## src/rtl/alu_fp_arbiter.sv

```systemverilog
// Round-robin arbiter sharing one signed fixed-point ALU among NUM_REQ requesters.
// Operands and results are registered; responses carry the requester ID and feed a saturating error counter.

module alu_fixed_point #(
  parameter int INT_WIDTH  = 4,
  parameter int FRAC_WIDTH = 4
) (
  input  logic signed [INT_WIDTH+FRAC_WIDTH:0] a,
  input  logic signed [INT_WIDTH+FRAC_WIDTH:0] b,
  input  logic        [1:0]                    op,
  output logic        [INT_WIDTH+FRAC_WIDTH:0] result,
  output logic                                 overflow,
  output logic                                 underflow
);
  localparam int DW = INT_WIDTH + FRAC_WIDTH + 1;
  localparam int WW = 2 * DW + FRAC_WIDTH;
  localparam logic signed [DW-1:0] MAX_N = {1'b0, {(DW-1){1'b1}}};
  localparam logic signed [DW-1:0] MIN_N = {1'b1, {(DW-1){1'b0}}};

  logic signed [WW-1:0] a_x;
  logic signed [WW-1:0] b_x;
  logic signed [WW-1:0] full;
  logic                 div_zero;

  // Exact result is formed wide, then truncated; overflow/underflow mean above max / below min.
  always_comb begin
    a_x      = WW'(a);
    b_x      = WW'(b);
    div_zero = (op == 2'b11) && (b == '0);
    full     = '0;
    case (op)
      2'b00:   full = a_x + b_x;
      2'b01:   full = a_x - b_x;
      2'b10:   full = (a_x * b_x) >>> FRAC_WIDTH;
      default: if (!div_zero) full = (a_x <<< FRAC_WIDTH) / b_x;
    endcase
    result    = full[DW-1:0];
    overflow  = div_zero || (full > WW'(MAX_N));
    underflow = !div_zero && (full < WW'(MIN_N));
  end
endmodule

module alu_fp_arbiter #(
  parameter int NUM_REQ       = 4,
  parameter int INT_WIDTH     = 4,
  parameter int FRAC_WIDTH    = 4,
  parameter int DATA_WIDTH    = INT_WIDTH + FRAC_WIDTH + 1,
  parameter int ID_WIDTH      = $clog2(NUM_REQ),
  parameter int ERR_CNT_WIDTH = 8
) (
  input  logic                          clk,
  input  logic                          rst,
  input  logic [NUM_REQ-1:0]            req_valid,
  output logic [NUM_REQ-1:0]            req_ready,
  input  logic [NUM_REQ*DATA_WIDTH-1:0] req_a,
  input  logic [NUM_REQ*DATA_WIDTH-1:0] req_b,
  input  logic [NUM_REQ*2-1:0]          req_op,
  output logic                          rsp_valid,
  input  logic                          rsp_ready,
  output logic [ID_WIDTH-1:0]           rsp_id,
  output logic [DATA_WIDTH-1:0]         rsp_result,
  output logic                          rsp_overflow,
  output logic                          rsp_underflow,
  input  logic                          err_clr,
  output logic [ERR_CNT_WIDTH-1:0]      err_count
);
  typedef enum logic [1:0] {
    ST_IDLE = 2'd0,
    ST_EXEC = 2'd1,
    ST_RESP = 2'd2
  } state_e;

  state_e                     state_q, state_d;
  logic [ID_WIDTH-1:0]        rr_ptr_q, rr_ptr_d;
  logic [DATA_WIDTH-1:0]      op_a_q, op_a_d;
  logic [DATA_WIDTH-1:0]      op_b_q, op_b_d;
  logic [1:0]                 op_code_q, op_code_d;
  logic [ID_WIDTH-1:0]        op_id_q, op_id_d;
  logic [DATA_WIDTH-1:0]      rsp_result_q, rsp_result_d;
  logic                       rsp_ovf_q, rsp_ovf_d;
  logic                       rsp_unf_q, rsp_unf_d;
  logic [ID_WIDTH-1:0]        rsp_id_q, rsp_id_d;
  logic [ERR_CNT_WIDTH-1:0]   err_count_q, err_count_d;

  logic                       grant_found;
  logic [ID_WIDTH-1:0]        grant_idx;
  logic [DATA_WIDTH-1:0]      win_a;
  logic [DATA_WIDTH-1:0]      win_b;
  logic [1:0]                 win_op;
  logic [DATA_WIDTH-1:0]      alu_result;
  logic                       alu_ovf;
  logic                       alu_unf;

  // Rotating scan as two fixed-order passes: indices >= rr_ptr first, then the wrap-around.
  always_comb begin
    grant_found = 1'b0;
    grant_idx   = '0;
    for (int unsigned i = 0; i < NUM_REQ; i++) begin
      if (!grant_found && req_valid[i] && (ID_WIDTH'(i) >= rr_ptr_q)) begin
        grant_found = 1'b1;
        grant_idx   = ID_WIDTH'(i);
      end
    end
    for (int unsigned i = 0; i < NUM_REQ; i++) begin
      if (!grant_found && req_valid[i]) begin
        grant_found = 1'b1;
        grant_idx   = ID_WIDTH'(i);
      end
    end
  end

  always_comb begin
    win_a  = '0;
    win_b  = '0;
    win_op = '0;
    for (int unsigned i = 0; i < NUM_REQ; i++) begin
      if (ID_WIDTH'(i) == grant_idx) begin
        win_a  = req_a[i*DATA_WIDTH +: DATA_WIDTH];
        win_b  = req_b[i*DATA_WIDTH +: DATA_WIDTH];
        win_op = req_op[i*2 +: 2];
      end
    end
  end

  always_comb begin
    req_ready = '0;
    if (!rst && (state_q == ST_IDLE) && grant_found) req_ready[grant_idx] = 1'b1;
  end

  alu_fixed_point #(
    .INT_WIDTH  (INT_WIDTH),
    .FRAC_WIDTH (FRAC_WIDTH)
  ) u_alu (
    .a         (op_a_q),
    .b         (op_b_q),
    .op        (op_code_q),
    .result    (alu_result),
    .overflow  (alu_ovf),
    .underflow (alu_unf)
  );

  always_comb begin
    state_d      = state_q;
    rr_ptr_d     = rr_ptr_q;
    op_a_d       = op_a_q;
    op_b_d       = op_b_q;
    op_code_d    = op_code_q;
    op_id_d      = op_id_q;
    rsp_result_d = rsp_result_q;
    rsp_ovf_d    = rsp_ovf_q;
    rsp_unf_d    = rsp_unf_q;
    rsp_id_d     = rsp_id_q;
    err_count_d  = err_count_q;
    case (state_q)
      ST_IDLE: begin
        if (grant_found) begin
          op_a_d    = win_a;
          op_b_d    = win_b;
          op_code_d = win_op;
          op_id_d   = grant_idx;
          rr_ptr_d  = (grant_idx == ID_WIDTH'(NUM_REQ - 1)) ? '0 : grant_idx + ID_WIDTH'(1);
          state_d   = ST_EXEC;
        end
      end
      ST_EXEC: begin
        rsp_result_d = alu_result;
        rsp_ovf_d    = alu_ovf;
        rsp_unf_d    = alu_unf;
        rsp_id_d     = op_id_q;
        state_d      = ST_RESP;
        if ((alu_ovf || alu_unf) && (err_count_q != '1))
          err_count_d = err_count_q + ERR_CNT_WIDTH'(1);
      end
      ST_RESP: begin
        if (rsp_ready) state_d = ST_IDLE;
      end
      default: state_d = ST_IDLE;
    endcase
    if (err_clr) err_count_d = '0;
  end

  always_ff @(posedge clk or posedge rst) begin
    if (rst) begin
      state_q      <= ST_IDLE;
      rr_ptr_q     <= '0;
      op_a_q       <= '0;
      op_b_q       <= '0;
      op_code_q    <= '0;
      op_id_q      <= '0;
      rsp_result_q <= '0;
      rsp_ovf_q    <= 1'b0;
      rsp_unf_q    <= 1'b0;
      rsp_id_q     <= '0;
      err_count_q  <= '0;
    end else begin
      state_q      <= state_d;
      rr_ptr_q     <= rr_ptr_d;
      op_a_q       <= op_a_d;
      op_b_q       <= op_b_d;
      op_code_q    <= op_code_d;
      op_id_q      <= op_id_d;
      rsp_result_q <= rsp_result_d;
      rsp_ovf_q    <= rsp_ovf_d;
      rsp_unf_q    <= rsp_unf_d;
      rsp_id_q     <= rsp_id_d;
      err_count_q  <= err_count_d;
    end
  end

  assign rsp_valid     = (state_q == ST_RESP);
  assign rsp_id        = rsp_id_q;
  assign rsp_result    = rsp_result_q;
  assign rsp_overflow  = rsp_ovf_q;
  assign rsp_underflow = rsp_unf_q;
  assign err_count     = err_count_q;
endmodule

```

## config.mk

```make
export PLATFORM = ihp-sg13g2
export DESIGN_NAME = alu_fp_arbiter
export DESIGN_NICKNAME = d
export VERILOG_FILES = /design/src/rtl/alu_fp_arbiter.sv
export SDC_FILE = /design/constraint.sdc
export NUM_CORES = 1
export LEC_CHECK = 0
export BUFFER_PORTS_ARGS = -buffer_cell sg13g2_buf_2
export CAP_MARGIN = 20
export CORE_UTILIZATION = 65
export DETAILED_ROUTE_END_ITERATION = 8
export PLACE_DENSITY_LB_ADDON = 0.3
export SKIP_CTS_REPAIR_TIMING = 1
export SLEW_MARGIN = 20
export SYNTH_ARGS = -nofsm -noshare
export SYNTH_HDL_FRONTEND = slang
export SYNTH_HIERARCHICAL = 1
export SYNTH_SLANG_ARGS = --single-unit
```

## constraint.sdc

```tcl
create_clock -name clk -period 11.4 [get_ports clk]
set_input_delay 2.28 -clock clk [delete_from_list [all_inputs] [get_ports clk]]
set_output_delay 2.28 -clock clk [all_outputs]
set_load 0.02 [all_outputs]
```

==> qor.txt <==
Top Usage Layer GRT -> Metal2
DR WL/cell -> 28.0 um
DP Wirelength -> 53300 um
Clk slew on worst S/H paths -> 0.03 ns
Pre-CTS worst setup slack -> -0.398 ns
Syn Nets -> 2327
Max-cap violations -> 0
Metal3 wire len -> 30600 um
P&R area growth vs syn -> 3.24%
Final Setup Violations -> 0
Final Hold Vio Count -> 0
Vias in the first global route -> 15600
CP max-delay cell -> xnor2_1
Total global routing overflow -> 0
Max Clk Rate -> 0.0907 GHz
DRC Markers -> 0
Dpl cells -> 2259
Ranking of synthesized cells by area -> xnor2_1, dfrbpq_1, o21ai_1
CP startpoint kind -> flip-flop
First-pass GRT wire length -> 101000 um
Post-Syn Area -> 24700 um^2
Largest net degree at the start of global routing -> 9
ANT cells -> 0
Slew headroom -> 80.1%
Fin. max-slew vios -> 0
TNS Setup -> 0 ns
Wl on Metal2 -> 28100 um
H-tree depth -> 3
CP Capture Type -> flip-flop
Final Cycle Share -> 96.7%
Register area share after synthesis -> 9.33%
Setup WS post-layout -> 0.377 ns
Clock sink count -> 47
Drt pass-1 iters -> 5
Max-fanout violation count -> 0
Final #Nets -> 2447
Vias after detailed routing -> 17200
Die width -> 230 um
Clock latency on the worst-skew pair -> 0.17 ns
Io pins -> 114
Die boundary height -> 230 um
Row cnt -> 51
Setup Skew -> 0.00452 ns
DR WL Metal4 -> 7100 um
PortBufs -> 113
Metal2 usage in global routing -> 37.1%
Core Area -> 37500 um^2
Worst Hold Class -> reg -> reg
Antenna violations before repair -> 0
Worst endpoint data arrival time -> 11.08 ns
Critical path's largest stage delay -> 0.34 ns
Yosys warnings -> 4
Unique masters post-synth -> 41
Placer congestion estimate -> 0.672
GRT Total Usage -> 15.8%
Routed wire length -> 66000 um
Synth area leader -> xnor2_1
Metal3 Usage GRT -> 26.4%
Initial core utilization -> 65.9%
Tap Cells -> 0
Main synth FF type -> dfrbpq_1
DR vias/cell -> 7.30
Fillers -> 2053
Status -> complete, no violations
Flops & latches, synth -> 47
Initial DRC count -> 1918
Post-route insts no fill -> 2358
Avg Cell Area, Syn -> 11.0 um^2
Layout cell share with drive strength beyond 1 -> 9.46%
Post-DRT Antenna Nets -> 0
Syn Inst Count -> 2239
Die area -> 52900 um^2
Metal4 usage -> 0.894%
CTS buffer count -> 9
CTS tree -> built
Synth top area share -> 12.5%
Req. time, crit path -> 11.46 ns
Clk buf depth -> 2
Crit path time final -> 11.02 ns
Critical Setup Path Class -> reg -> reg
Crit Path Max Fanout -> 8
Clk root buf -> buf_8
Worst hold slack -> 0.289 ns
Slew @ Worst Pin -> 0.500 ns
## cell usage after synthesis (23+ instances only)
master,n
and4_1,23
buf_4,34
nor2b_1,29
dfrbpq_1,47
or2_1,39
buf_1,168
a221oi_1,87
nor2_1,191
xor2_1,64
a21o_1,50
nand2b_1,45
mux2_1,49
a21oi_1,138
a22oi_1,92
and2_1,57
nand4_1,36
o21ai_1,215
buf_2,65
xnor2_1,212
nand3_1,72
nand2_1,251
inv_1,78
nor3_1,60
## cells by family (layout without fill, tap and decap cells)
| logic type | Yosys count | after routing | share of synthesized area (%) |
|---|---|---|---|
| xor+xnor | 276 | 276 | 16.2 |
| mux | 50 | 50 | 3.68 |
| compound gates | 590 | 590 | 25.2 |
| simple gates | 918 | 918 | 33.3 |
| buf+inv | 358 | 477 | 12.3 |
| flops | 47 | 47 | 9.33 |
## through the flow
step	utilization [%]	area (um^2)
2_1_floorplan	-	24700
3_3_place_gp	65.3	24500
3_5_place_dp	65.3	24500
4_1_cts	65.9	24700
5_1_grt	68.0	25500
6_report	68.0	25500
## registers in the layout (all words and copies together), names as in the netlist, 8 cells and up
| signal | cells |
|---|---|
| op_a_q | 9 |
| op_b_q | 9 |
| err_count | 8 |
| rsp_result | 9 |
## critical path, delay by kind of cell (launching register included)
family | cells | cell delay [ns]
multiplexers | 3 | 0.51
AO/OA/AOI/OAI | 24 | 3.81
flip-flops | 1 | 0.23
XOR/XNOR | 2 | 0.51
buffers and inverters | 14 | 1.81
AND/OR/NAND/NOR | 28 | 4.00
## final timing paths
path                       cells past startpoint                   from                       end  slack (ns)
max                                           71  op_b_q[1]$_DFFE_PP0P_  err_count[5]$_DFFE_PP0P_        0.38
min                                            2  rsp_id[1]$_DFFE_PP0P_     rsp_id[1]$_DFFE_PP0P_        0.29
max reg2reg                                   71  op_b_q[1]$_DFFE_PP0P_  err_count[5]$_DFFE_PP0P_        0.38
min reg2reg                                    2  rsp_id[1]$_DFFE_PP0P_     rsp_id[1]$_DFFE_PP0P_        0.29
max in group asynchronous                      5                    rst     op_a_q[6]$_DFFE_PP0P_        8.36
min in group asynchronous                      3                    rst     op_b_q[3]$_DFFE_PP0P_        2.53
## layout by cell type, fill, tap and decap left out, types with 11 or more instances in the layout
cell type,count
nor4_2,14
o21ai_1,215
and3_1,17
a21o_1,49
nor2_1,187
dfrbpq_1,45
nand3b_1,11
a221oi_1,87
nor2b_1,28
or2_1,38
nand2_1,248
a22oi_1,92
mux2_1,49
and2_1,57
nand3_1,72
xor2_1,64
nand4_1,36
or4_1,18
buf_1,242
and4_1,23
a21oi_1,137
buf_2,146
nor2_2,12
xnor2_1,212
inv_1,78
nor3_1,58
nor4_1,19
nand2b_1,44
## area by class of cell
class / count / area [um^2] / area share, %
Multi-Input combinational cell: 1834 / 19400 / 76.3
Timing Repair Buffer: 389 / 3100 / 12.1
Sequential cell: 47 / 2310 / 9.05
Inverter: 78 / 426 / 1.67
Clock buffer: 9 / 212 / 0.833
Clock inverter: 1 / 5.44 / 0.0214
## routing by layer
layer	up-vias	part of all wire, %
Metal1	7990	-
Metal2	7918	43
Metal3	1292	46
Metal4	25	11
Metal5	-	0.31
Power is not shown: default switching activity piles up to over one toggle a cycle in this logic, so the estimate is an artifact.
